Note: the PDK is modified. The flow below ran on ASAP7 with modified .lib files, in which the cells' delays, pin capacitances and power were randomly rescaled. The results are therefore not those of the original ASAP7. The other PDK files (.lef, .gds, wire RC) are unchanged.

File: src/rtl/tqvp_vga_capture_pkg.sv
// rtl/tqvp_vga_capture_pkg.sv - register map, capture FSM encoding and STATUS layout
package tqvp_vga_capture_pkg;

    localparam logic [5:0] ADDR_CTRL        = 6'h00;
    localparam logic [5:0] ADDR_LINE_SEL    = 6'h04;
    localparam logic [5:0] ADDR_X_START     = 6'h08;
    localparam logic [5:0] ADDR_X_STEP      = 6'h0C;
    localparam logic [5:0] ADDR_COLOR_MASK  = 6'h10;
    localparam logic [5:0] ADDR_LINE_LEN    = 6'h14;
    localparam logic [5:0] ADDR_FRAME_LINES = 6'h18;
    localparam logic [5:0] ADDR_CUR_Y       = 6'h1C;
    localparam logic [5:0] ADDR_BUF_BASE    = 6'h20;
    localparam logic [5:0] ADDR_CHECKSUM    = 6'h38;

    typedef enum logic [2:0] {
        ST_IDLE      = 3'd0,
        ST_ARMED     = 3'd1,
        ST_WAIT_LINE = 3'd2,
        ST_WAIT_X    = 3'd3,
        ST_SAMPLE    = 3'd4,
        ST_DONE      = 3'd5
    } cap_state_t;

    localparam int STATUS_DONE_BIT  = 0;
    localparam int STATUS_STATE_LSB = 1;
    localparam int STATUS_COUNT_LSB = 8;

    function automatic logic [31:0] pack_status(logic [7:0] count, cap_state_t st, logic done);
        logic [31:0] s;
        s = '0;
        s[STATUS_COUNT_LSB +: 8] = count;
        s[STATUS_STATE_LSB +: 3] = st;
        s[STATUS_DONE_BIT]       = done;
        return s;
    endfunction

endpackage

File: src/rtl/tqvp_vga_capture_if.sv
// rtl/tqvp_vga_capture_if.sv - TinyQV peripheral register bus
interface tqvp_vga_capture_if;
    logic [5:0]  address;
    logic [31:0] data_in;
    logic [1:0]  data_write_n;
    logic [1:0]  data_read_n;
    logic [31:0] data_out;
    logic        data_ready;

    modport master (
        output address, data_in, data_write_n, data_read_n,
        input  data_out, data_ready
    );

    modport slave (
        input  address, data_in, data_write_n, data_read_n,
        output data_out, data_ready
    );
endinterface

File: src/rtl/tqvp_vga_capture_vga_sync_meter.sv
// rtl/tqvp_vga_capture_vga_sync_meter.sv - sync edge detect, x/y counters, line/frame measurement
module vga_sync_meter #(
    parameter int CNT_W = 11
) (
    input  logic             clk,
    input  logic             rst_n,
    input  logic             hsync,
    input  logic             vsync,
    input  logic             hsync_pol,
    input  logic             vsync_pol,
    output logic             hs_act,
    output logic             vs_act,
    output logic             lead_h,
    output logic             lead_v,
    output logic [CNT_W-1:0] x,
    output logic [CNT_W-1:0] line_len,
    output logic [9:0]       y,
    output logic [9:0]       y_next,
    output logic [9:0]       frame_lines
);

    logic hs_q;
    logic vs_q;

    assign hs_act = hsync ~^ hsync_pol;
    assign vs_act = vsync ~^ vsync_pol;
    assign lead_h = hs_act & ~hs_q;
    assign lead_v = vs_act & ~vs_q;

    // vsync has priority so a coincident hsync edge starts line 0, not line 1
    assign y_next = lead_v ? 10'd0 :
                    (lead_h && y != 10'h3FF) ? y + 10'd1 : y;

    always_ff @(posedge clk or negedge rst_n) begin
        if (!rst_n) begin
            hs_q        <= 1'b0;
            vs_q        <= 1'b0;
            x           <= '0;
            line_len    <= '0;
            y           <= '0;
            frame_lines <= '0;
        end else begin
            hs_q <= hs_act;
            vs_q <= vs_act;
            if (lead_h) begin
                x        <= '0;
                line_len <= x + CNT_W'(1);
            end else if (x != {CNT_W{1'b1}}) begin
                x <= x + CNT_W'(1);
            end
            y <= y_next;
            if (lead_v) begin
                frame_lines <= y;
            end
        end
    end

endmodule

File: src/rtl/tqvp_vga_capture.sv
// rtl/tqvp_vga_capture.sv - VGA stream measurement and scanline capture; VGA_CAPTURE_CHECKSUM_EN adds a frame checksum at 0x38
module tqvp_vga_capture
    import tqvp_vga_capture_pkg::*;
#(
    parameter int SAMPLES = 192,
    parameter int CNT_W   = 11
) (
    input  logic                 clk,
    input  logic                 rst_n,
    input  logic [7:0]           ui_in,
    output logic [7:0]           uo_out,
    tqvp_vga_capture_if.slave    bus,
    output logic                 user_interrupt
);

    localparam int IDX_W = $clog2(SAMPLES + 1);

    logic             hsync_pol, vsync_pol;
    logic [9:0]       line_sel;
    logic [CNT_W-1:0] x_start;
    logic [6:0]       x_step;
    logic [5:0]       color_mask;
    logic             done;
    logic [IDX_W-1:0] idx;
    logic [6:0]       step_cnt;
    logic [SAMPLES-1:0] cap_buf;
    cap_state_t       state, state_d;

    logic             hs_act, vs_act, lead_h, lead_v;
    logic [CNT_W-1:0] x, line_len;
    logic [9:0]       y, y_next, frame_lines;
    logic [15:0]      checksum;

    logic             wr_en, ctrl_wr, status_rd;
    logic [5:0]       bbggrr;
    logic             sample_bit;
    logic             take_sample, set_done;
    logic [31:0]      rdata;

    vga_sync_meter #(.CNT_W(CNT_W)) u_meter (
        .clk         (clk),
        .rst_n       (rst_n),
        .hsync       (ui_in[7]),
        .vsync       (ui_in[3]),
        .hsync_pol   (hsync_pol),
        .vsync_pol   (vsync_pol),
        .hs_act      (hs_act),
        .vs_act      (vs_act),
        .lead_h      (lead_h),
        .lead_v      (lead_v),
        .x           (x),
        .line_len    (line_len),
        .y           (y),
        .y_next      (y_next),
        .frame_lines (frame_lines)
    );

    assign wr_en      = bus.data_write_n != 2'b11;
    assign ctrl_wr    = wr_en && bus.address == ADDR_CTRL;
    assign status_rd  = bus.data_read_n != 2'b11 && bus.address == ADDR_CTRL;
    assign bbggrr     = {ui_in[6:4], ui_in[2:0]};
    assign sample_bit = |(bbggrr & color_mask);

    always_ff @(posedge clk or negedge rst_n) begin
        if (!rst_n) begin
            state <= ST_IDLE;
        end else begin
            state <= state_d;
        end
    end

    always_comb begin
        state_d = state;
        case (state)
            ST_ARMED: begin
                if (lead_v) begin
                    state_d = (lead_h && y_next == line_sel) ? ST_WAIT_X : ST_WAIT_LINE;
                end
            end
            ST_WAIT_LINE: begin
                if (lead_h && y_next == line_sel) begin
                    state_d = ST_WAIT_X;
                end
            end
            ST_WAIT_X: begin
                if (x == x_start) begin
                    state_d = ST_SAMPLE;
                end else if (lead_h) begin
                    state_d = ST_DONE;
                end
            end
            ST_SAMPLE: begin
                if (lead_h) begin
                    state_d = ST_DONE;
                end else if (step_cnt == 7'd0 && idx == IDX_W'(SAMPLES - 1)) begin
                    state_d = ST_DONE;
                end
            end
            ST_IDLE, ST_DONE: ;
            default: state_d = ST_IDLE;
        endcase
        if (ctrl_wr) begin
            state_d = bus.data_in[0] ? ST_ARMED : ST_IDLE;
        end
    end

    always_comb begin
        take_sample = 1'b0;
        case (state)
            ST_WAIT_X: take_sample = (x == x_start);
            ST_SAMPLE: take_sample = !lead_h && step_cnt == 7'd0;
            default:   take_sample = 1'b0;
        endcase
        set_done       = (state_d == ST_DONE) && (state != ST_DONE);
        user_interrupt = done;
    end

    always_ff @(posedge clk or negedge rst_n) begin
        if (!rst_n) begin
            hsync_pol  <= 1'b0;
            vsync_pol  <= 1'b0;
            line_sel   <= '0;
            x_start    <= '0;
            x_step     <= '0;
            color_mask <= 6'h3F;
            done       <= 1'b0;
            idx        <= '0;
            step_cnt   <= '0;
            cap_buf    <= '0;
        end else begin
            if (wr_en) begin
                case (bus.address)
                    ADDR_CTRL: begin
                        hsync_pol <= bus.data_in[1];
                        vsync_pol <= bus.data_in[2];
                    end
                    ADDR_LINE_SEL:   line_sel   <= bus.data_in[9:0];
                    ADDR_X_START:    x_start    <= bus.data_in[CNT_W-1:0];
                    ADDR_X_STEP:     x_step     <= bus.data_in[6:0];
                    ADDR_COLOR_MASK: color_mask <= bus.data_in[5:0];
                    default: ;
                endcase
            end
            if (ctrl_wr) begin
                done <= 1'b0;
                if (bus.data_in[0]) begin
                    idx      <= '0;
                    step_cnt <= '0;
                end
            end else begin
                if (take_sample) begin
                    if (idx < IDX_W'(SAMPLES)) begin
                        cap_buf[idx] <= sample_bit;
                        idx          <= idx + IDX_W'(1);
                    end
                    step_cnt <= x_step;
                end else if (state == ST_SAMPLE) begin
                    step_cnt <= step_cnt - 7'd1;
                end
                if (set_done) begin
                    done <= 1'b1;
                end else if (status_rd) begin
                    done <= 1'b0;
                end
            end
        end
    end

`ifdef VGA_CAPTURE_CHECKSUM_EN
    logic [15:0] cks_acc;
    logic [15:0] cks_frame;

    always_ff @(posedge clk or negedge rst_n) begin
        if (!rst_n) begin
            cks_acc   <= '0;
            cks_frame <= '0;
        end else if (lead_v) begin
            cks_frame <= cks_acc;
            cks_acc   <= '0;
        end else if (!hs_act && !vs_act) begin
            cks_acc <= cks_acc + 16'(bbggrr);
        end
    end

    assign checksum = cks_frame;
`else
    assign checksum = 16'd0;
`endif

    always_comb begin
        rdata = '0;
        case (bus.address)
            ADDR_CTRL:        rdata = pack_status(8'(idx), state, done);
            ADDR_LINE_SEL:    rdata = 32'(line_sel);
            ADDR_X_START:     rdata = 32'(x_start);
            ADDR_X_STEP:      rdata = 32'(x_step);
            ADDR_COLOR_MASK:  rdata = 32'(color_mask);
            ADDR_LINE_LEN:    rdata = 32'(line_len);
            ADDR_FRAME_LINES: rdata = 32'(frame_lines);
            ADDR_CUR_Y:       rdata = 32'(y);
            ADDR_CHECKSUM:    rdata = 32'(checksum);
            default:          rdata = '0;
        endcase
        for (int w = 0; w < SAMPLES / 32; w++) begin
            if (bus.address == ADDR_BUF_BASE + 6'(4 * w)) begin
                rdata = cap_buf[w*32 +: 32];
            end
        end
    end

    assign bus.data_out   = rdata;
    assign bus.data_ready = 1'b1;
    assign uo_out         = 8'd0;

    logic unused_bits;
    assign unused_bits = &{1'b0, bus.data_in[31:11], hs_act, vs_act};

endmodule

File: src/flat_wrapper.sv
// flat-port wrapper written by rule: the top's interface ports become plain ports
module tqvp_vga_capture_flat import tqvp_vga_capture_pkg::*;
#(
    parameter int SAMPLES = 192,
    parameter int CNT_W   = 11
)
  (clk, rst_n, ui_in, uo_out, user_interrupt, bus_address, bus_data_in, bus_data_write_n, bus_data_read_n, bus_data_out, bus_data_ready);
  tqvp_vga_capture_if bus_i ();
  input  logic clk;
  input  logic rst_n;
  input  logic [7:0] ui_in;
  output logic [7:0] uo_out;
  output logic user_interrupt;
  input wire logic [$bits(bus_i.address)-1:0] bus_address;
  input wire logic [$bits(bus_i.data_in)-1:0] bus_data_in;
  input wire logic [$bits(bus_i.data_write_n)-1:0] bus_data_write_n;
  input wire logic [$bits(bus_i.data_read_n)-1:0] bus_data_read_n;
  output wire logic [$bits(bus_i.data_out)-1:0] bus_data_out;
  output wire logic [$bits(bus_i.data_ready)-1:0] bus_data_ready;
  assign bus_i.address = bus_address;
  assign bus_i.data_in = bus_data_in;
  assign bus_i.data_write_n = bus_data_write_n;
  assign bus_i.data_read_n = bus_data_read_n;
  assign bus_data_out = bus_i.data_out;
  assign bus_data_ready = bus_i.data_ready;
  tqvp_vga_capture #(.SAMPLES(SAMPLES), .CNT_W(CNT_W)) u_core (.clk(clk), .rst_n(rst_n), .ui_in(ui_in), .uo_out(uo_out), .bus(bus_i), .user_interrupt(user_interrupt));
endmodule
File: config.mk
export PLATFORM = asap7
export DESIGN_NAME = tqvp_vga_capture_flat
export DESIGN_NICKNAME = d
export VERILOG_FILES = /design/src/rtl/tqvp_vga_capture_pkg.sv /design/src/rtl/tqvp_vga_capture_if.sv /design/src/rtl/tqvp_vga_capture_vga_sync_meter.sv /design/src/rtl/tqvp_vga_capture.sv /design/src/flat_wrapper.sv
export SDC_FILE = /design/constraint.sdc
export NUM_CORES = 1
export LEC_CHECK = 0
export ABC_AREA = 1
export BUFFER_PORTS_ARGS = -buffer_cell BUFx4_ASAP7_75t_R
export CORE_MARGIN = 1
export CORE_UTILIZATION = 55
export CORNER = TC
export CTS_BUF_LIST = BUFx16f_ASAP7_75t_R
export CTS_CLUSTER_DIAMETER = 40
export CTS_CLUSTER_SIZE = 40
export DETAILED_ROUTE_END_ITERATION = 7
export PLACE_DENSITY_LB_ADDON = 0.12
export SLEW_MARGIN = 0
export SYNTH_ARGS = -nofsm -noshare
export SYNTH_HDL_FRONTEND = slang
export SYNTH_SLANG_ARGS = --single-unit
export TC_NLDM_LIB_FILES = /design/modified/asap7sc7p5t_AO_RVT_TT_nldm_211120.lib /design/modified/asap7sc7p5t_INVBUF_RVT_TT_nldm_220122.lib /design/modified/asap7sc7p5t_OA_RVT_TT_nldm_211120.lib /design/modified/asap7sc7p5t_SIMPLE_RVT_TT_nldm_211120.lib /design/modified/asap7sc7p5t_SEQ_RVT_TT_nldm_220123.lib
export TNS_END_PERCENT = 30
File: constraint.sdc
# times in ps, capacitances in fF
create_clock -name clk -period 560 [get_ports clk]
set_clock_uncertainty 20 [all_clocks]
set_input_delay 56 -clock clk [delete_from_list [all_inputs] [get_ports clk]]
set_output_delay 56 -clock clk [all_outputs]
set_load 2 [all_outputs]
File: asap7_excerpts/config.mk
# Excerpt of asap7/config.mk
# A value set with ?= is a default, which the design's own settings replace.
export DONT_USE_CELLS          = *x1p*_ASAP7* *xp*_ASAP7*
export DONT_USE_CELLS          += SDF* ICG*
export MIN_ROUTING_LAYER       ?= M2
export MIN_CLK_ROUTING_LAYER   ?= M4
export MAX_ROUTING_LAYER       ?= M7
File: asap7_excerpts/tech.lef
# Excerpt of asap7/lef/asap7_tech_1x_201209.lef
LAYER M1
  TYPE ROUTING ;
  DIRECTION VERTICAL ;
  PITCH 0.036 ;
  WIDTH 0.018 ;
END M1
LAYER M2
  TYPE ROUTING ;
  DIRECTION HORIZONTAL ;
  WIDTH 0.018 ;
  PITCH 0.045 0.036 ;
END M2
LAYER M3
  TYPE ROUTING ;
  DIRECTION VERTICAL ;
  PITCH 0.036 ;
  WIDTH 0.018 ;
END M3
LAYER M4
  TYPE ROUTING ;
  DIRECTION HORIZONTAL ;
  PITCH 0.048 ;
  WIDTH 0.024 ;
END M4
LAYER M5
  TYPE ROUTING ;
  DIRECTION VERTICAL ;
  PITCH 0.048 ;
  WIDTH 0.024 ;
END M5
LAYER M6
  TYPE ROUTING ;
  DIRECTION HORIZONTAL ;
  PITCH 0.064 ;
  WIDTH 0.032 ;
END M6
LAYER M7
  TYPE ROUTING ;
  DIRECTION VERTICAL ;
  PITCH 0.064 ;
  WIDTH 0.032 ;
  TYPE ROUTING ;
  DIRECTION VERTICAL ;
END M7
# Excerpt of asap7/lef/asap7sc7p5t_28_R_1x_220121a.lef
SITE asap7sc7p5t
  CLASS CORE ;
  SIZE 0.054 BY 0.270 ;
END asap7sc7p5t
File: asap7_excerpts/setRC.tcl
# Excerpt of asap7/setRC.tcl
# Resistance in kohm and capacitance in fF, per um of wire. Final timing uses extracted values instead.
set_layer_rc -layer M2 -resistance 4.62311E-02 -capacitance 1.84542E-01
set_layer_rc -layer M3 -resistance 3.63251E-02 -capacitance 1.53955E-01
set_layer_rc -layer M4 -resistance 2.03083E-02 -capacitance 1.89434E-01
set_layer_rc -layer M5 -resistance 1.93005E-02 -capacitance 1.71593E-01
set_layer_rc -layer M6 -resistance 1.18619E-02 -capacitance 1.76146E-01
set_layer_rc -layer M7 -resistance 1.25311E-02 -capacitance 1.47030E-01
set_wire_rc -signal -resistance 3.23151E-02 -capacitance 1.73323E-01
set_wire_rc -clock -resistance 5.13971E-02 -capacitance 1.44549E-01
File: asap7_excerpts/modified/cells.lib
/* modified .lib (not the original values) */
/* Excerpt of the modified library that the flow read. Cells: for some kinds of gate, the type with
   the most total area after synthesis (run 1). It also covers part of the worst setup path after
   layout (run 1). Delay tables are given for some arcs of that path, cut to the rows and columns
   near its slews and loads. The other tables are samples, cut to their first index points. All
   files have the units and conditions of the first. Other cells, attributes and tables are omitted.
   */
/* /design/modified/asap7sc7p5t_AO_RVT_TT_nldm_211120.lib (modified) */
library (asap7sc7p5t_AO_RVT_TT_nldm_211120) {
  delay_model : table_lookup;
  capacitive_load_unit (1,ff);
  leakage_power_unit : "1pW";
  time_unit : "1ps";
  voltage_unit : "1V";
  input_threshold_pct_fall : 50;
  input_threshold_pct_rise : 50;
  nom_voltage : 0.7;
  output_threshold_pct_fall : 50;
  output_threshold_pct_rise : 50;
  slew_lower_threshold_pct_fall : 10;
  slew_lower_threshold_pct_rise : 10;
  slew_upper_threshold_pct_fall : 90;
  slew_upper_threshold_pct_rise : 90;
  lu_table_template (delay_template_7x7_x1) {
    variable_1 : input_net_transition;
    variable_2 : total_output_net_capacitance;
  }
  cell (AOI21x1_ASAP7_75t_R) {
    area : 0.11664;
    leakage_power () {
      value : 212.022;
    }
    pin (Y) {
      direction : output;
      function : "(!A1 * !B) + (!A2 * !B)";
      timing () {
        related_pin : "A1";
        timing_sense : negative_unate;
        timing_type : combinational;
        cell_rise (delay_template_7x7_x1) {
          index_1 ("5, 10, 20");
          index_2 ("0.36, 0.72, 1.44");
          values ( \
            "12.5827, 14.9358, 19.4573", \
            "14.5033, 16.8341, 21.3827", \
            "17.369, 20.1749, 25.2295" \
          );
        }
      }
    }
    pin (A1) {
      direction : input;
      capacitance : 1.17927;
      rise_capacitance : 1.16476;
      fall_capacitance : 1.17927;
    }
    pin (A2) {
      direction : input;
      capacitance : 1.02109;
      rise_capacitance : 1.02109;
      fall_capacitance : 1.02021;
    }
    pin (B) {
      direction : input;
      capacitance : 1.20243;
      rise_capacitance : 1.20243;
      fall_capacitance : 1.20034;
    }
  }
}
/* /design/modified/asap7sc7p5t_INVBUF_RVT_TT_nldm_220122.lib (modified) */
library (asap7sc7p5t_INVBUF_RVT_TT_nldm_211120) {
  lu_table_template (delay_template_7x7_x1) {
    variable_1 : input_net_transition;
    variable_2 : total_output_net_capacitance;
  }
  cell (BUFx2_ASAP7_75t_R) {
    area : 0.0729;
    leakage_power () {
      value : 227.831;
    }
    pin (Y) {
      direction : output;
      function : "A";
      timing () {
        related_pin : "A";
        timing_sense : positive_unate;
        timing_type : combinational;
        cell_rise (delay_template_7x7_x1) {
          index_1 ("5, 10, 20");
          index_2 ("1.44, 2.88, 5.76");
          values ( \
            "14.2255, 17.0106, 22.0294", \
            "15.7187, 18.4453, 23.5561", \
            "18.4324, 21.1775, 26.1741" \
          );
        }
      }
    }
    pin (A) {
      direction : input;
      capacitance : 0.528936;
      rise_capacitance : 0.528936;
      fall_capacitance : 0.528888;
    }
  }
  cell (INVx1_ASAP7_75t_R) {
    area : 0.04374;
    leakage_power () {
      value : 63.4369;
    }
    pin (Y) {
      direction : output;
      function : "!A";
      timing () {
        related_pin : "A";
        timing_sense : negative_unate;
        timing_type : combinational;
        cell_rise (delay_template_7x7_x1) {
          index_1 ("5, 10");
          index_2 ("0.72, 1.44");
          values ( \
            "8.35765, 11.9079", \
            "10.5262, 14.0552" \
          );
        }
      }
    }
    pin (A) {
      direction : input;
      capacitance : 0.768711;
      rise_capacitance : 0.768711;
      fall_capacitance : 0.768362;
    }
  }
}
/* /design/modified/asap7sc7p5t_OA_RVT_TT_nldm_211120.lib (modified) */
library (asap7sc7p5t_OA_RVT_TT_nldm_211120) {
  lu_table_template (delay_template_7x7_x1) {
    variable_1 : input_net_transition;
    variable_2 : total_output_net_capacitance;
  }
  power_lut_template (power_template_7x7_x1) {
    variable_1 : input_transition_time;
    variable_2 : total_output_net_capacitance;
  }
  cell (OA21x2_ASAP7_75t_R) {
    area : 0.10206;
    leakage_power () {
      value : 371.648;
    }
    pin (Y) {
      direction : output;
      function : "(A1 * B) + (A2 * B)";
      timing () {
        related_pin : "A1";
        timing_sense : positive_unate;
        timing_type : combinational;
        cell_rise (delay_template_7x7_x1) {
          index_1 ("160, 320");
          index_2 ("1.44, 2.88");
          values ( \
            "63.3761, 68.4878", \
            "80.5224, 86.279" \
          );
        }
      }
      internal_power () {
        related_pin : "B";
        when : "(!A1 * A2)";
        rise_power (power_template_7x7_x1) {
          index_1 ("5, 10, 20");
          index_2 ("1.44, 2.88, 5.76");
          values ( \
            "0.0995466, 0.104357, 0.109238", \
            "0.0974243, 0.10209, 0.107095", \
            "0.095026, 0.097186, 0.102622" \
          );
        }
      }
    }
    pin (A1) {
      direction : input;
      capacitance : 0.510309;
      rise_capacitance : 0.503373;
      fall_capacitance : 0.510309;
    }
    pin (A2) {
      direction : input;
      capacitance : 0.5381;
      rise_capacitance : 0.53721;
      fall_capacitance : 0.5381;
    }
    pin (B) {
      direction : input;
      capacitance : 0.526842;
      rise_capacitance : 0.526842;
      fall_capacitance : 0.519902;
    }
  }
}
/* /design/modified/asap7sc7p5t_SIMPLE_RVT_TT_nldm_211120.lib (modified) */
library (asap7sc7p5t_SIMPLE_RVT_TT_nldm_211120) {
  lu_table_template (delay_template_7x7_x1) {
    variable_1 : input_net_transition;
    variable_2 : total_output_net_capacitance;
  }
  power_lut_template (power_template_7x7_x1) {
    variable_1 : input_transition_time;
    variable_2 : total_output_net_capacitance;
  }
  cell (AND2x2_ASAP7_75t_R) {
    area : 0.08748;
    pin (Y) {
      direction : output;
      function : "(A * B)";
      timing () {
        related_pin : "B";
        timing_sense : positive_unate;
        timing_type : combinational;
        cell_fall (delay_template_7x7_x1) {
          index_1 ("20, 40, 80");
          index_2 ("1.44, 2.88");
          values ( \
            "27.2972, 30.7596", \
            "34.5325, 38.1151", \
            "44.7234, 48.54" \
          );
        }
      }
    }
    pin (A) {
      direction : input;
      capacitance : 0.657323;
      rise_capacitance : 0.657323;
      fall_capacitance : 0.63934;
    }
    pin (B) {
      direction : input;
      capacitance : 0.715798;
      rise_capacitance : 0.715394;
      fall_capacitance : 0.715798;
    }
  }
  cell (AND2x4_ASAP7_75t_R) {
    area : 0.1458;
    pin (Y) {
      direction : output;
      function : "(A * B)";
      timing () {
        related_pin : "B";
        timing_sense : positive_unate;
        timing_type : combinational;
        cell_fall (delay_template_7x7_x1) {
          index_1 ("10, 20");
          index_2 ("2.88, 5.76");
          values ( \
            "22.3475, 25.7807", \
            "26.4155, 29.8414" \
          );
        }
      }
    }
    pin (A) {
      direction : input;
      capacitance : 1.39104;
      rise_capacitance : 1.39104;
      fall_capacitance : 1.36019;
    }
    pin (B) {
      direction : input;
      capacitance : 1.34153;
      rise_capacitance : 1.34021;
      fall_capacitance : 1.34153;
    }
  }
  cell (AND3x1_ASAP7_75t_R) {
    area : 0.08748;
    leakage_power () {
      value : 166.254;
    }
    pin (Y) {
      direction : output;
      function : "(A * B * C)";
    }
    pin (A) {
      direction : input;
      capacitance : 0.802067;
      rise_capacitance : 0.801179;
      fall_capacitance : 0.802067;
    }
    pin (B) {
      direction : input;
      capacitance : 0.7521;
      rise_capacitance : 0.7521;
      fall_capacitance : 0.735897;
    }
    pin (C) {
      direction : input;
      capacitance : 0.751114;
      rise_capacitance : 0.751114;
      fall_capacitance : 0.733417;
    }
  }
  cell (NAND2x1_ASAP7_75t_R) {
    area : 0.08748;
    leakage_power () {
      value : 220.79;
    }
    pin (Y) {
      direction : output;
      function : "(!A) + (!B)";
    }
    pin (A) {
      direction : input;
      capacitance : 0.92087;
      rise_capacitance : 0.92087;
      fall_capacitance : 0.887193;
    }
    pin (B) {
      direction : input;
      capacitance : 0.921008;
      rise_capacitance : 0.919624;
      fall_capacitance : 0.921008;
    }
  }
  cell (NAND2x2_ASAP7_75t_R) {
    area : 0.1458;
    pin (Y) {
      direction : output;
      function : "(!A) + (!B)";
      timing () {
        related_pin : "B";
        timing_sense : negative_unate;
        timing_type : combinational;
        cell_rise (delay_template_7x7_x1) {
          index_1 ("10, 20");
          index_2 ("1.44, 2.88, 5.76");
          values ( \
            "12.8688, 16.6821, 24.028", \
            "16.8135, 21.1491, 28.5018" \
          );
        }
      }
    }
    pin (A) {
      direction : input;
      capacitance : 1.78751;
      rise_capacitance : 1.78751;
      fall_capacitance : 1.71821;
    }
    pin (B) {
      direction : input;
      capacitance : 1.89675;
      rise_capacitance : 1.89547;
      fall_capacitance : 1.89675;
    }
  }
  cell (NOR2x1_ASAP7_75t_R) {
    area : 0.08748;
    leakage_power () {
      value : 131.3;
    }
    pin (Y) {
      direction : output;
      function : "(!A * !B)";
      timing () {
        related_pin : "B";
        timing_sense : negative_unate;
        timing_type : combinational;
        cell_fall (delay_template_7x7_x1) {
          index_1 ("20, 40, 80");
          index_2 ("1.44, 2.88, 5.76");
          values ( \
            "13.054, 17.483, 25.7831", \
            "17.2255, 23.0598, 32.0265", \
            "22.8452, 30.8919, 42.8583" \
          );
        }
      }
      internal_power () {
        related_pin : "B";
        rise_power (power_template_7x7_x1) {
          index_1 ("5, 10");
          index_2 ("0.72, 1.44, 2.88");
          values ( \
            "0.200711, 0.204645, 0.207471", \
            "0.194348, 0.200401, 0.20208" \
          );
        }
      }
    }
    pin (A) {
      direction : input;
      capacitance : 0.961306;
      rise_capacitance : 0.925193;
      fall_capacitance : 0.961306;
    }
    pin (B) {
      direction : input;
      capacitance : 0.976493;
      rise_capacitance : 0.976493;
      fall_capacitance : 0.974122;
    }
  }
  cell (OR3x1_ASAP7_75t_R) {
    area : 0.08748;
    leakage_power () {
      value : 144.228;
    }
    pin (Y) {
      direction : output;
      function : "(A) + (B) + (C)";
      timing () {
        related_pin : "A";
        timing_sense : positive_unate;
        timing_type : combinational;
        cell_rise (delay_template_7x7_x1) {
          index_1 ("5, 10, 20");
          index_2 ("0.72, 1.44");
          values ( \
            "18.2274, 22.42", \
            "20.5231, 24.7078", \
            "24.4619, 28.6567" \
          );
        }
      }
    }
    pin (A) {
      direction : input;
      capacitance : 0.774877;
      rise_capacitance : 0.774877;
      fall_capacitance : 0.77213;
    }
    pin (B) {
      direction : input;
      capacitance : 0.724511;
      rise_capacitance : 0.709683;
      fall_capacitance : 0.724511;
    }
    pin (C) {
      direction : input;
      capacitance : 0.724886;
      rise_capacitance : 0.708675;
      fall_capacitance : 0.724886;
    }
  }
  cell (TIEHIx1_ASAP7_75t_R) {
    area : 0.04374;
    leakage_power () {
      value : 1.61337;
    }
    pin (H) {
      direction : output;
      function : "1";
    }
  }
  cell (XOR2x2_ASAP7_75t_R) {
    area : 0.16038;
    leakage_power () {
      value : 469.018;
    }
    pin (Y) {
      direction : output;
      function : "(A * !B) + (!A * B)";
      timing () {
        related_pin : "A";
        timing_sense : positive_unate;
        timing_type : combinational;
        when : "!B";
        cell_rise (delay_template_7x7_x1) {
          index_1 ("5, 10, 20");
          index_2 ("1.44, 2.88");
          values ( \
            "24.4132, 28.5535", \
            "25.6916, 29.8292", \
            "28.0622, 32.1804" \
          );
        }
      }
    }
    pin (A) {
      direction : input;
      capacitance : 0.828753;
      rise_capacitance : 0.755232;
      fall_capacitance : 0.828753;
    }
    pin (B) {
      direction : input;
      capacitance : 0.874828;
      rise_capacitance : 0.874828;
      fall_capacitance : 0.867903;
    }
  }
}
/* /design/modified/asap7sc7p5t_SEQ_RVT_TT_nldm_220123.lib (modified) */
library (asap7sc7p5t_SEQ_RVT_TT_nldm_220123) {
  lu_table_template (delay_template_7x7) {
    variable_1 : input_net_transition;
    variable_2 : total_output_net_capacitance;
  }
  power_lut_template (passive_power_template_7x1) {
    variable_1 : input_transition_time;
  }
  cell (DFFASRHQNx1_ASAP7_75t_R) {
    area : 0.37908;
    leakage_power () {
      value : 340.495;
    }
    pin (QN) {
      direction : output;
      function : "IQN";
      timing () {
        related_pin : "CLK";
        timing_sense : non_unate;
        timing_type : rising_edge;
        cell_fall (delay_template_7x7) {
          index_1 ("10, 20, 40");
          index_2 ("2.88, 5.76");
          values ( \
            "98.5919, 117.796", \
            "103.398, 122.605", \
            "111.503, 130.715" \
          );
        }
      }
    }
    pin (CLK) {
      direction : input;
      capacitance : 0.573995;
      rise_capacitance : 0.573995;
      fall_capacitance : 0.571759;
      internal_power () {
        when : "(!D * !RESETN * !SETN * !QN)";
        rise_power (passive_power_template_7x1) {
          index_1 ("5, 10");
          values ( \
            "0.259004, 0.256185" \
          );
        }
      }
    }
    pin (D) {
      direction : input;
      capacitance : 0.696482;
      rise_capacitance : 0.696482;
      fall_capacitance : 0.692856;
    }
    pin (RESETN) {
      direction : input;
      capacitance : 0.91734;
      rise_capacitance : 0.91734;
      fall_capacitance : 0.914282;
    }
    pin (SETN) {
      direction : input;
      capacitance : 1.33852;
      rise_capacitance : 1.33578;
      fall_capacitance : 1.33852;
    }
    ff (IQN,IQNN) {
      clear : "!SETN";
      clocked_on : "CLK";
      next_state : "!D";
      preset : "!RESETN";
    }
  }
}
The following results are with the modified .lib, not the original.
## Word-level counts from Yosys, hierarchy flattened

Cells that the tools add are included.

- Bits in registers: 291
- Input bits: 52
- Word-level logic and storage cells: 123
- Output and inout bits: 42

- Equality and inequality tests: 28
- Reductions and logical operators: 27
- $lt $le $gt $ge: 3
- Bitwise logic cells: 8
- Mux-type cells: 36
- Add/subtract/negate cells: 4

Operator list:

| operator | number |
|---|---|
| 192-bit bitwise mux | 1 |
| 32-bit 2-to-1 mux | 6 |
| 16-bit one-hot mux with 8 select lines | 1 |
| 6-bit == test (second input constant) | 6 |
| 8-bit 2-to-1 mux | 4 |
| 7-bit 2-to-1 mux | 4 |
| 6-bit by 5-bit == test with 1-bit output (second input constant) | 4 |
| 11-bit 2-to-1 mux | 2 |
| 3-bit 2-to-1 mux | 7 |
| 10-bit 2-to-1 mux | 2 |
| 3-bit one-hot mux with 5 select lines | 1 |
| 6-bit by 4-bit == test with 1-bit output (second input constant) | 2 |
| 2-bit AND reduction | 6 |
| 11-bit by 1-bit adder with 11-bit output (second input constant) | 1 |
| 11-bit == test | 1 |
| 11-bit inequality test (second input constant) | 1 |
| 10-bit by 1-bit adder with 10-bit output (second input constant) | 1 |
| 10-bit == test | 1 |
| 10-bit inequality test (second input constant) | 1 |
| 3-bit == test (second input constant) | 3 |
| 8-bit by 9-bit less-than comparator with 1-bit output (second input constant) | 1 |
| 8-bit by 1-bit adder with 8-bit output (second input constant) | 1 |
| 1-bit demux with 8-bit select | 1 |
| 8-bit == test (second input constant) | 1 |
| other kinds (24) | 47 |

## Depth between registers and ports, before layout

Gate-level depths: netlist (run 1).

- Word-level depth: 15
- Depth in mapped cells: 17
- Mapped depth without buffers: 16

## Cells and area by module

Synthesis (run 1) repeated with hierarchy kept, for this count alone.

- Cells, all modules: 2,336
- Area, all modules: 308.207 um^2

By module, submodules not included:

| module | cells an instance | times used | area an instance (um^2) | sequential area each (um^2) |
|---|---|---|---|---|
| tqvp_vga_capture | 2,076 | 1 | 270.824 | 93.633 |
| vga_sync_meter | 260 | 1 | 37.383 | 16.680 |

## Worst setup path after synthesis (run 1)

OpenSTA, ideal clock, no wires.

- Path kind: register -> register
- Start: register u_core.step_cnt[1]
- End: register u_core.cap_buf[54]
- Data arrival time: 445.7 ps
- Setup time: 37.4 ps
- Cell stages (with the launch flop): 13
- Data required time: 502.6 ps
- Slack: 57.0 ps
- Clock period less this slack: 503.0 ps
- Path buffers: 1
- Cells stage by stage: DFFASRHQNx1 -> NAND2x2 -> NOR2x2 -> AND2x4 -> NAND2x2 -> NOR2x1 -> AND2x2 -> AND3x2 -> OAI21x1 -> NOR2x1 -> BUFx3 -> AND3x1 -> AOI21x1

- Word-level cells in the longest chain between the ends: 4

RTL lines:

| what | RTL line | source |
|---|---|---|
| start, declared | tqvp_vga_capture.sv:25 | `logic [6:0] step_cnt;` |
| start signal, assigned | tqvp_vga_capture.sv:156 | `step_cnt <= x_step;` |
| start signal, assigned | tqvp_vga_capture.sv:158 | `step_cnt <= step_cnt - 7'd1;` |
| 7-bit zero test | tqvp_vga_capture.sv:111 | `ST_SAMPLE: take_sample = !lead_h && step_cnt == 7'd0;` |
| 1-bit logical AND | tqvp_vga_capture.sv:111 |  |
| 1-bit one-hot mux with 2 select lines | tqvp_vga_capture.sv:109 | `case (state)` |
| 3-bit AND reduction (no line) | n/a |  |
| end signal, assigned by index | tqvp_vga_capture.sv:153 | `cap_buf[idx] <= sample_bit;` |
| end, declared | tqvp_vga_capture.sv:26 | `logic [SAMPLES-1:0] cap_buf;` |

No other way between the ends.
A chain may end at the register's enable or synchronous reset.

## Final worst setup path (run 1)

- Start: register u_core.step_cnt[1]
- End: register u_core.cap_buf[111]

Same word-level chain as after synthesis.

## Cells and area after synthesis (run 1), for the excerpt's cell types

Instances and area:

| cell type | number | area (um^2) |
|---|---|---|
| DFFASRHQNx1 | 291 | 110.312 |
| NOR2x1 | 506 | 44.265 |
| OA21x2 | 108 | 11.022 |
| BUFx2 | 132 | 9.623 |
| INVx1 | 219 | 9.579 |
| AND3x1 | 96 | 8.398 |
| AOI21x1 | 72 | 8.398 |
| NAND2x1 | 91 | 7.961 |
| OR3x1 | 60 | 5.249 |
| XOR2x2 | 31 | 4.972 |
| AND2x2 | 17 | 1.487 |
| NAND2x2 | 4 | 0.583 |
| AND2x4 | 1 | 0.146 |
| TIEHIx1 | 1 | 0.044 |
| types not in the excerpt (25) | 350 | 41.407 |
| total | 1,979 | 263.446 |

## Slew, load and delay along the final worst setup path (run 1)

Extracted parasitics: loads include the wires, and delays are computed at the effective capacitance, not at the whole load.

- Path kind: register -> register
- Launch clock arrival: 61.1 ps

Arcs:

| cell type | pins | edges | input wire delay (ps) | input slew (ps) | fanout | load capacitance (fF) | arc delay (ps) |
|---|---|---|---|---|---|---|---|
| DFFASRHQNx1 | CLK->QN | rise->fall | 0.0 | 27.4 | 3 | 3.61 | 111.1 |
| NAND2x2 | A->Y | fall->rise | 0.2 | 62.8 | 2 | 3.04 | 38.8 |
| NOR2x2 | B->Y | rise->fall | 0.3 | 40.1 | 2 | 2.23 | 15.6 |
| AND2x4 | B->Y | fall->fall | 0.2 | 17.8 | 2 | 2.89 | 25.4 |
| NAND2x2 | B->Y | fall->rise | 0.3 | 12.7 | 2 | 1.84 | 15.0 |
| NOR2x1 | B->Y | rise->fall | 0.1 | 33.5 | 3 | 3.20 | 22.1 |
| AND2x2 | B->Y | fall->fall | 0.4 | 27.7 | 2 | 1.48 | 30.2 |
| AND3x2 | A->Y | fall->fall | 0.1 | 13.2 | 2 | 2.19 | 23.2 |
| NOR2x1 | A->Y | fall->rise | 0.2 | 13.7 | 2 | 2.93 | 18.2 |
| NOR2x2 | B->Y | rise->fall | 0.3 | 28.0 | 5 | 9.77 | 23.4 |
| NAND3x1 | A->Y | fall->rise | 5.3 | 55.0 | 16 | 13.84 | 99.7 |
| OA21x2 | A1->Y | rise->rise | 1.5 | 177.5 | 1 | 1.01 | 63.7 |
| NOR2x1 | A->Y | rise->fall | 0.1 | 19.1 | 1 | 0.90 | 12.4 |

- Data arrival time: 568.9 ps
- Data required time: 588.1 ps
- Slack: 19.2 ps

The following results are with the modified .lib, not the original.
==> metrics.md, run 1 <==
| Metric | Value |
|---|---|
| Run status | completed |
| Max Cap Viol | 0 |
| # DRC | 0 |
| Arrival time at the worst endpoint | 569 ps |
| # rows | 80 |
| PD cells | 4500 nW/µm² |
| Area of the mapped netlist | 263 µm² |
| Routability cong. | 0.626 |
| Fraction of synthesis flops using an asynchronous set or reset pin | 1.00 |
| Total half-perimeter wirelength after legalization and detailed placement | 4440 µm |
| Period minus WS final | between 500 and 600 ps |
| Antenna diode count | 0 |
| Vias | 19600 |
| Buffer levels on the longest clock path | 3 |
| Number of distinct standard cells referenced by the synthesized netlist | 39 |
| Static leakage | between 300 and 400 nW |
| Core footprint | roughly 470 µm² |
| Violation count after the first detailed-route iteration | 481 |
| Post-synthesis instance total | slightly below 2000 |
| Number of max-slew violations in the final report | 0 |
| Post-placement cell count | 2441 |
| Highest-count cells in the layout ignoring fill and taps | 506 x NOR2x1, 292 x TIEHIx1, 291 x DFFASRHQNx1 |
| Routed via count divided by cell count | 7.95 |
| Slew margin rel. | 0.179 |
| Number of standard cells in the layout, taps in and fillers out | 2461 |
| Main synth FF type | DFFASRHQNx1 |
| R2R setup slack | 19 ps |
| Wire length of the first global-routing pass | between 9000 and 10000 µm |
| Crit path from | u_core.step_cnt[1] |
| Average wire per standard cell | 2.66 µm |
| Maximum VDD drop | 3.92 mV |
| Average instance area after synthesis | 0.133 µm² |
| Number of H-tree branching levels | 1 |
| Initial cell density of the core | 0.559 |
| Sum of routed wire length over all layers | 6560 µm |
| Source of the worst register-to-register timing path | u_core.step_cnt[1] |
| Final period utilization | 0.966 |
| Clock tree sinks | roughly 290 |
| Number of synthesized register bits | between 200 and 300 |
| Setup ws final | approximately 19 ps |
| Detailed Routing Iterations Pass 1 | 4 |
| Resize count post-CTS | 0 |
| Worst-Skew Late Latency | ~64 ps |
| Maximum operating frequency | 1850 MHz |
| Clock Root Buffer | BUFx16f |
| Post-detailed-route count of antenna-violating nets | 0 |
| Register area share after synthesis | 0.419 |
| Slew at the pin closest to its max-slew limit | 263 ps |
| Clock transition time at the flip-flop clock pins of the worst setup and hold paths | 35 ps |
| Setup repair bufs after CTS | 0 |
| Placement Setup Slack | -1.37 ps |
| Chip Width | 23.9 µm |
| Number of cells on the worst reg-to-reg path | 12 |
| Maximum number of pins on one net before global-route repair | 130 |
| Num ports | 94 |
| Startpoint type of the worst setup path | flip-flop |
| End point of the critical path | u_core.cap_buf[111] |
| Number of global-route vias before repair | 16900 |
| Maximum fanout count along the critical path | 16 |
| Remaining global-route overflow | 0 |
| CP Data Required Time | just under 600 ps |
| Type of destination of the critical path | flip-flop |
| Worst reg2reg path endpoint | u_core.cap_buf[111] |
| Total clock buffers created by CTS | 11 |
| Synth-to-Final Area Change | 9.91% |
| Fraction of layout cells with a size suffix above 1 | 0.167 |
| Setup repair after global routing missed its margin | no |
| Total setup violations reported at the end of the flow | 0 |
| TritonCTS clock tree | done |
| Final Hold Fails | 0 |
| Synthesis Warnings | 1 |
| Classification of the worst setup path | reg2reg |
| Final #Nets | 2354 |
| Leading cell type in the layout, fill and taps excluded | NOR2x1 |
| Hold WC Path Type | in2reg |
| Global-route usage over all layers | 0.138 |
| Fin util | 0.614 |
| Area enclosed by the die boundary | 570 µm² |
| Die Height | 23.9 µm |
| # port buffers | 63 |
[state kept, by name (all words and copies together), names as in the netlist]
name / count
u_core.cap_buf: 192
u_core.color_mask: 6
u_core.hsync_pol: 1
u_core.idx: 8
u_core.line_sel: 10
u_core.state: 3
u_core.step_cnt: 7
u_core.u_meter.frame_lines: 10
u_core.u_meter.hs_q: 1
u_core.u_meter.line_len: 11
u_core.u_meter.vs_q: 1
u_core.u_meter.x: 11
u_core.u_meter.y: 10
u_core.user_interrupt: 1
u_core.vsync_pol: 1
u_core.x_start: 11
u_core.x_step: 7
[timing repair]
action	in CTS	in global routing
hold buffers	4	4
endpoints found under the setup margin	0	0
hold endpoints to repair	114	7
[synth_stat cells, drive strengths merged (18+ instances only)]
master       n  area [µm²]
AOI21       72        8.40
DFFASRHQN  291         110
OR3         60        5.25
OA21       108        11.0
OAI21       38        4.43
AO221       20        2.92
NOR3        25        4.14
OA22        28        4.08
AND4        34        3.47
AO21        66        5.77
BUF        141        10.5
XOR2        31        4.97
AND3        97        8.50
AND2        18        1.63
INV        223        9.89
NOR2       511        45.0
AND5        67        7.81
NAND2       95        8.54
OR4         21        2.14
[routing by layer]
metal | vias up | routed length (µm) | GRT usage | share of wire
M1 | 6845 | - | - | -
M5 | 0 | 115 | 0.0172 | 0.018
M7 | - | 0 | 0 | 0
M6 | 0 | 0 | 0 | 0
M4 | 105 | 921 | 0.0270 | 0.14
M2 | 11000 | 2340 | 0.354 | 0.36
M3 | 1635 | 3180 | 0.279 | 0.49
[how the worst min path moves through the flow]
| stage | from | end | slack [ps] | cells after the start |
|---|---|---|---|---|
| detailed placement | rst_n | u_core.u_meter.hs_q | 39 | 1 |
| global placement | rst_n | u_core.hsync_pol | 43 | 1 |
| global route | bus_data_in[2] | u_core.line_sel[2] | 0.8 | 2 |
| finish | bus_data_in[2] | u_core.line_sel[2] | 2 | 2 |
| CTS | ui_in[7] | u_core.u_meter.hs_q | 0.02 | 2 |
| floorplan | rst_n | u_core.color_mask[0] | -2 | 0 |
[layout make-up]
cell class / instances / area, µm²
Inverter: 223 / 9.94
Sequential cell: 291 / 110
Timing Repair Buffer: 153 / 14.8
Tap cell: 160 / 4.67
Fill cell: 2518 / 182
Clock buffer: 11 / 3.53
Clock inverter: 1 / 0.554
Multi-Input combinational cell: 1322 / 133
Tie cell: 300 / 13.1
[through the flow]
stage               area, µm²  hold slack [ps]  total power [W]  TNS [ps]
floorplan                 276            -2.13         0.000869         0
global placement          285             43.2         0.000939         0
detailed placement        285             39.1         0.000943     -1.37
CTS                       289           0.0221          0.00130         0
global route              290            0.828          0.00133         0
finish                    290             2.06          0.00130         0
[cell families (layout without fill, tap and decap cells)]
family	count (synthesis)	after routing	synth area share
flip-flops	291	291	0.419
buffers and inverters	364	388	0.0775
other	2	300	0.000332
AO/OA/AOI/OAI	344	344	0.145
XOR/XNOR	39	39	0.0237
AND/OR/NAND/NOR	939	939	0.335
[critical path: stages, from the launching register on]
cell and delay, ps:
DFFASRHQNx1 111, NAND2x2 39, NOR2x2 16, AND2x4 25
NAND2x2 15, NOR2x1 22, AND2x2 30, AND3x2 23
NOR2x1 18, NOR2x2 23, NAND3x1 100, OA21x2 64
NOR2x1 12
[power breakdown]
part           internal [W]  total, W  switching, W  leakage [nW]
clock network      0.000133  0.000369      0.000236          10.0
registers          0.000509  0.000564     0.0000552          60.8
logic              0.000136  0.000370      0.000233           295
total              0.000778   0.00130      0.000525           365
No activity file was read; power rests on OpenSTA's default activity.
==> run 2, diff against run 1 <==
--- a/config.mk
+++ b/config.mk
@@ -15,6 +15,7 @@
 export CTS_CLUSTER_SIZE = 40
 export DETAILED_ROUTE_END_ITERATION = 7
 export PLACE_DENSITY_LB_ADDON = 0.12
+export RECOVER_POWER = 25
 export SLEW_MARGIN = 0
 export SYNTH_ARGS = -nofsm -noshare
 export SYNTH_HDL_FRONTEND = slang
The following results are with the modified .lib, not the original.
==> run 2 against run 1 <==
Effect of this change: the flow now finishes with violations (capacitance limit, slew limit); clock-buffer cell count unchanged; global-route usage unchanged; largest cell class unchanged; sequential cell count unchanged; wire length about the same; die area unchanged; setup slack improved by 0.052 ps; sequential share of layout area about the same; register-to-register slack about the same; worst hold slack got worse by 0.55 ps; total power about the same.
==> metrics.md, run 2 (synthesis results as in run 1) <==
| Metric | Value |
|---|---|
| Maximum number of pins on one net before global-route repair | 130 (unchanged) |
| Period minus WS final | 541 ps (-0.0517 ps) |
| Synth-to-Final Area Change | 9.84% (about the same) |
| Routability cong. | 0.626 (unchanged) |
| Run status | complete, but fails checks |
| Min-delay src | bus_data_in[2] |
| Setup repair bufs after CTS | 0 (unchanged) |
| Total half-perimeter wirelength after legalization and detailed placement | 4440 µm (unchanged) |
| Vias | 19500 (-0.50%) |
| Largest Register | u_core.cap_buf |
| Buffer levels on the longest clock path | 3 (unchanged) |
| Post-Route Hold Slack | 1.52 ps (-0.548 ps) |
| Num ports | 94 (unchanged) |
| Average wire per standard cell | 2.66 µm (about the same) |
| Clock transition time at the flip-flop clock pins of the worst setup and hold paths | 36 ps (about the same) |
| Post-detailed-route count of antenna-violating nets | 0 (unchanged) |
| Number of global-route vias before repair | 16900 (unchanged) |
| Routed via count divided by cell count | 7.91 (-0.50%) |
| Final period utilization | 0.966 (about the same) |
| Sum of routed wire length over all layers | 6550 µm (about the same) |
| Fraction of layout cells with a size suffix above 1 | 0.167 (unchanged) |
| Startpoint type of the worst setup path | flip-flop |
| Remaining global-route overflow | 0 (unchanged) |
| # port buffers | 63 (unchanged) |
| Clock Root Buffer | BUFx16f |
| Violated checks | capacitance limit, slew limit |
| Arrival time at the worst endpoint | 569 ps (about the same) |
| # rows | 80 (unchanged) |
| R2R setup slack | 19 ps (about the same) |
| TritonCTS clock tree | done |
| Die Height | 23.9 µm (unchanged) |
| Total setup violations reported at the end of the flow | 0 (unchanged) |
| Final #Nets | 2354 (unchanged) |
| Setup repair after global routing missed its margin | no |
| Classification of the worst setup path | reg2reg |
| Number of H-tree branching levels | 1 (unchanged) |
| Final Hold Fails | 0 (unchanged) |
| Detailed Routing Iterations Pass 1 | 4 (unchanged) |
| Maximum VDD drop | 3.93 mV (+0.20%) |
| Violation count after the first detailed-route iteration | 496 (+3.1%) |
| Max Cap Viol | 1 (+1) |
| Endpoint with the worst hold slack | u_core.line_sel[2] |
| Highest-count cells in the layout ignoring fill and taps | 506 x NOR2x1, 292 x TIEHIx1, 291 x DFFASRHQNx1 |
| Hold WC Path Type | in2reg |
| Clock tree sinks | 291 (unchanged) |
| # DRC | 0 (unchanged) |
| Post-Route Setup TNS | 0 ps (unchanged) |
| Wire length of the first global-routing pass | 9850 µm (unchanged) |
| CP Data Required Time | 588 ps (about the same) |
| Area enclosed by the die boundary | 570 µm² (unchanged) |
| Total clock buffers created by CTS | 11 (unchanged) |
| Leading cell type in the layout, fill and taps excluded | NOR2x1 |
| Type of destination of the critical path | flip-flop |
| Worst-Skew Late Latency | 64 ps (about the same) |
| Hold Path Depth | 2 (unchanged) |
| Slew margin rel. | -0.413 (-0.592) |
| Global-route usage over all layers | 0.138 (unchanged) |
| Number of max-slew violations in the final report | 157 (+157) |
| Worst reg2reg path endpoint | u_core.cap_buf[111] |
| PD cells | 4500 nW/µm² (about the same) |
| Source of the worst register-to-register timing path | u_core.step_cnt[1] |
| Fillers | 2520 (+0.079%) |
| Core footprint | 471 µm² (unchanged) |
| Initial cell density of the core | 0.559 (unchanged) |
| Setup ws final | 19.2 ps (+0.0517 ps) |
| Slew at the pin closest to its max-slew limit | 452 ps (+189 ps) |
| Placement Setup Slack | -1.37 ps (unchanged) |
| Crit path from | u_core.step_cnt[1] |
| Number of flip-flops under the largest register name | 192 (unchanged) |
| Number of cells on the worst reg-to-reg path | 12 (unchanged) |
| Maximum operating frequency | 1850 MHz (about the same) |
| Chip Width | 23.9 µm (unchanged) |
| Static leakage | 365 nW (-0.14%) |
| Antenna diode count | 0 (unchanged) |
| Maximum fanout count along the critical path | 16 (unchanged) |
[run 2: cell types whose count changed in the layout (fill, tap and decap cells not counted)]
| cell | before | now |
|---|---|---|
| BUFx8 | 1 | 0 |
| BUFx6f | 9 | 8 |
| BUFx2 | 8 | 10 |
[run 2: area by class of cell]
type / instances / area [µm²] / area share
well taps: 160 / 4.67 / 0.0161
tie cells: 300 / 13.1 / 0.0453
clock buffers: 11 / 3.53 / 0.0122
multi-input cells: 1322 / 133 / 0.458
clock inverters: 1 / 0.554 / 0.00191
flip-flops and latches: 291 / 110 / 0.381
repair buffers: 153 / 14.6 / 0.0505
inverters: 223 / 9.94 / 0.0344
[run 2: worst max-delay path by stage]
stage | end | slack [ps]
2_1_floorplan | u_core.cap_buf[54] | 57
3_3_place_gp | u_core.cap_buf[90] | 4
3_5_place_dp | u_core.cap_buf[155] | -1
4_1_cts | u_core.cap_buf[77] | 29
5_1_grt | u_core.cap_buf[111] | 5
6_report | u_core.cap_buf[111] | 19
[run 2: repair_timing]
item,in CTS,in global routing
hold endpoints to repair,114,7
hold buffers,4,4
gates resized for setup,0,0
setup endpoints to repair,0,0
[run 2: metrics by stage]
| step | cells | total power [W] | utilization | cell area, µm² |
|---|---|---|---|---|
| floorplan | 2277 | 0.000869 | - | 276 |
| global placement | 2441 | 0.000939 | 0.605 | 285 |
| detailed placement | 2441 | 0.000943 | 0.605 | 285 |
| CTS | 2457 | 0.00130 | 0.614 | 289 |
| global route | 2461 | 0.00133 | 0.614 | 289 |
| finish | 2461 | 0.00130 | 0.614 | 289 |
[run 2: metal layers]
layer | routed length (µm) | GRT usage | part of all wire
M7 | 0 | 0 | 0
M6 | 6 | 0 | 0.00092
M5 | 119 | 0.0172 | 0.018
M4 | 931 | 0.0270 | 0.14
M3 | 3180 | 0.279 | 0.48
M2 | 2320 | 0.354 | 0.35
[run 2: worst max-delay path, stage by stage, from the launching register on]
cell         delay (ps)
DFFASRHQNx1         110
NAND2x2              39
NOR2x2               16
AND2x4               25
NAND2x2              15
NOR2x1               22
AND2x2               30
AND3x2               23
NOR2x1               18
NOR2x2               23
NAND3x1             101
OA21x2               64
NOR2x1               12
[run 2: where the power goes]
group	switching [W]	internal, W
combinational	0.000233	0.000136
sequential	0.0000553	0.000509
clock	0.000236	0.000133
total	0.000524	0.000778
==> run 3, diff against run 2 <==
--- a/config.mk
+++ b/config.mk
@@ -10,7 +10,6 @@
 export CORE_MARGIN = 1
 export CORE_UTILIZATION = 55
 export CORNER = TC
-export CTS_BUF_LIST = BUFx16f_ASAP7_75t_R
 export CTS_CLUSTER_DIAMETER = 40
 export CTS_CLUSTER_SIZE = 40
 export DETAILED_ROUTE_END_ITERATION = 7
The following results are with the modified .lib, not the original.
==> run 3 against run 2 <==
Effect of this change: the flow still finishes with violations (capacitance limit, slew limit); total power down 1.5%; sequential power about the same; clock power down 5.7%; setup slack worse by 1.1 ps; global-route usage up 0.072 points; design area about the same; clock-buffer cell count unchanged; critical path type unchanged.
==> metrics.md, run 3 (synthesis results as in run 1) <==
| Metric | Value |
|---|---|
| Static leakage | 365 nW (about the same) |
| TritonCTS clock tree | done |
| Final period utilization | 0.968 (+0.00200) |
| Final Hold Fails | 0 (unchanged) |
| Violation count after the first detailed-route iteration | 582 (+17%) |
| PD cells | 4430 nW/µm² (-1.6%) |
| Num ports | 94 (unchanged) |
| Post-route standard cell area excluding fillers | 290 µm² (about the same) |
| Period minus WS final | 542 ps (+1.12 ps) |
| Area enclosed by the die boundary | 570 µm² (unchanged) |
| Total setup violations reported at the end of the flow | 0 (unchanged) |
| Crit path max-delay family | simple AND/OR/NAND/NOR gates |
| Maximum number of pins on one net before global-route repair | 130 (unchanged) |
| Min-delay src | bus_data_in[5] |
| # port buffers | 63 (unchanged) |
| Average wire per standard cell | 2.67 µm (+0.16%) |
| Run status | complete, but fails checks |
| Fraction of layout cells with a size suffix above 1 | 0.170 (+0.00361) |
| Max Cap Viol | 2 (+1) |
| Clock transition time at the flip-flop clock pins of the worst setup and hold paths | 33 ps (-3 ps) |
| Maximum fanout count along the critical path | 16 (unchanged) |
| # rows | 80 (unchanged) |
| CP Data Required Time | 597 ps (+9 ps) |
| Placement Setup Slack | -1.37 ps (unchanged) |
| Setup repair after global routing missed its margin | no |
| Vias | 19700 (+0.98%) |
| Routability cong. | 0.626 (unchanged) |
| Critical path's slowest cell | DFFASRHQNx1 |
| Detailed Routing Iterations Pass 1 | 6 (+2) |
| Setup repair bufs after CTS | 0 (unchanged) |
| Startpoint type of the worst setup path | flip-flop |
| R2R setup slack | 18 ps (about the same) |
| Final #Nets | 2364 (+0.42%) |
| Setup ws final | 18.1 ps (-1.12 ps) |
| Worst reg2reg path endpoint | u_core.cap_buf[107] |
| Die Height | 23.9 µm (unchanged) |
| Number of H-tree branching levels | 1 (unchanged) |
| Remaining global-route overflow | 0 (unchanged) |
| Worst-Skew Late Latency | 73 ps (+8 ps) |
| Number of max-slew violations in the final report | 180 (+15%) |
| Initial cell density of the core | 0.559 (unchanged) |
| Leading cell type in the layout, fill and taps excluded | NOR2x1 |
| Maximum VDD drop | 3.91 mV (-0.47%) |
| Sum of routed wire length over all layers | 6590 µm (+0.56%) |
| Endpoint with the worst hold slack | u_core.line_sel[5] |
| Total half-perimeter wirelength after legalization and detailed placement | 4440 µm (unchanged) |
| Synth-to-Final Area Change | 9.94% (about the same) |
| Violated checks | capacitance limit, slew limit |
| Crit path from | u_core.step_cnt[1] |
| Cell with the most instances on the worst path | NOR2x1 |
| Hold Path Depth | 3 (+1) |
| Crit-path cells | NAND2x2 > NOR2x2 > AND2x4 > NAND2x2 > NOR2x1 > AND2x2 > AND3x2 > NOR2x1 > NOR2x2 > NAND3x1 > OA21x2 > NOR2x1 |
| Arrival time at the worst endpoint | 579 ps (+10 ps) |
| Post-detailed-route count of antenna-violating nets | 0 (unchanged) |
| Slew at the pin closest to its max-slew limit | 456 ps (+4.34 ps) |
| Core footprint | 471 µm² (unchanged) |
| Chip Width | 23.9 µm (unchanged) |
| Type of destination of the critical path | flip-flop |
| # DRC | 0 (unchanged) |
| Wire length of the first global-routing pass | 9890 µm (+0.43%) |
| Worst stage delay on the critical path | 111 ps (about the same) |
| Maximum operating frequency | 1850 MHz (-0.21%) |
| Sum of internal, switching and leakage power | 0.00128 W (-1.5%) |
| CP Buf/Inv Count | 0 (unchanged) |
| Highest-count cells in the layout ignoring fill and taps | 506 x NOR2x1, 292 x TIEHIx1, 291 x DFFASRHQNx1 |
| Number of global-route vias before repair | 16900 (+0.47%) |
| Hold WC Path Type | in2reg |
| Classification of the worst setup path | reg2reg |
| Antenna diode count | 0 (unchanged) |
| Total clock buffers created by CTS | 11 (unchanged) |
| Slew margin rel. | -0.426 (-0.0136) |
| Routed via count divided by cell count | 7.96 (+0.57%) |
| Number of flip-flops under the largest register name | 192 (unchanged) |
| Global-route usage over all layers | 0.139 (+0.000719) |
| Buffer levels on the longest clock path | 3 (unchanged) |
| Number of cells on the worst reg-to-reg path | 12 (unchanged) |
| Clock tree sinks | 291 (unchanged) |
| Largest Register | u_core.cap_buf |
| Cell area after placement | 285 µm² (unchanged) |
| Post-Route Hold Slack | 3.61 ps (+2.09 ps) |
| Clock Root Buffer | BUFx8 |
| Source of the worst register-to-register timing path | u_core.step_cnt[1] |
[run 3: worst max path at each step]
stage | to | slack, ps | depth (start not counted)
after floorplan | u_core.cap_buf[54] | 57 | 12
after global placement | u_core.cap_buf[90] | 4 | 14
after detailed placement | u_core.cap_buf[155] | -1 | 14
after CTS | u_core.cap_buf[77] | 29 | 13
after global routing | u_core.cap_buf[111] | 4 | 12
final | u_core.cap_buf[107] | 18 | 12
[run 3: stage by stage]
| stage | cells | TNS (ps) | utilization |
|---|---|---|---|
| 6_report | 2471 | 0 | 0.615 |
| 3_5_place_dp | 2441 | -1.37 | 0.605 |
| 3_3_place_gp | 2441 | 0 | 0.605 |
| 5_1_grt | 2471 | 0 | 0.615 |
| 2_1_floorplan | 2277 | 0 | - |
| 4_1_cts | 2470 | 0 | 0.615 |
[run 3: what timing repair did]
action	CTS	global route
hold endpoints to repair	142	2
endpoints found under the setup margin	0	0
hold buffers	17	1
[run 3: tightest hold or removal path, stage by stage]
cell    delay [ps]
BUFx2           12
BUFx4           22
AO21x1          33
[run 3: routing by layer]
metal,global-route usage,wire (µm),vias to the layer above,part of all wire
M2,0.360,2360,11100,0.36
M7,0,0,-,0
M1,-,-,6865,-
M5,0.0175,111,2,0.017
M3,0.280,3190,1616,0.48
M6,0,2,0,0.00030
M4,0.0234,925,95,0.14
[run 3: power breakdown]
group | total, W | internal, W | switching (W) | leakage (nW)
logic | 0.000371 | 0.000137 | 0.000234 | 295
registers | 0.000565 | 0.000509 | 0.0000554 | 60.8
clock network | 0.000348 | 0.000115 | 0.000233 | 8.67
[run 3: area by class of cell]
class                           count  area (µm²)
Fill cell                        2526         182
Multi-Input combinational cell   1322         133
Sequential cell                   291         110
Timing Repair Buffer              163        15.3
Tie cell                          300        13.1
Inverter                          223        9.94
Tap cell                          160        4.67
Clock buffer                       11        3.09
Clock inverter                      1       0.554
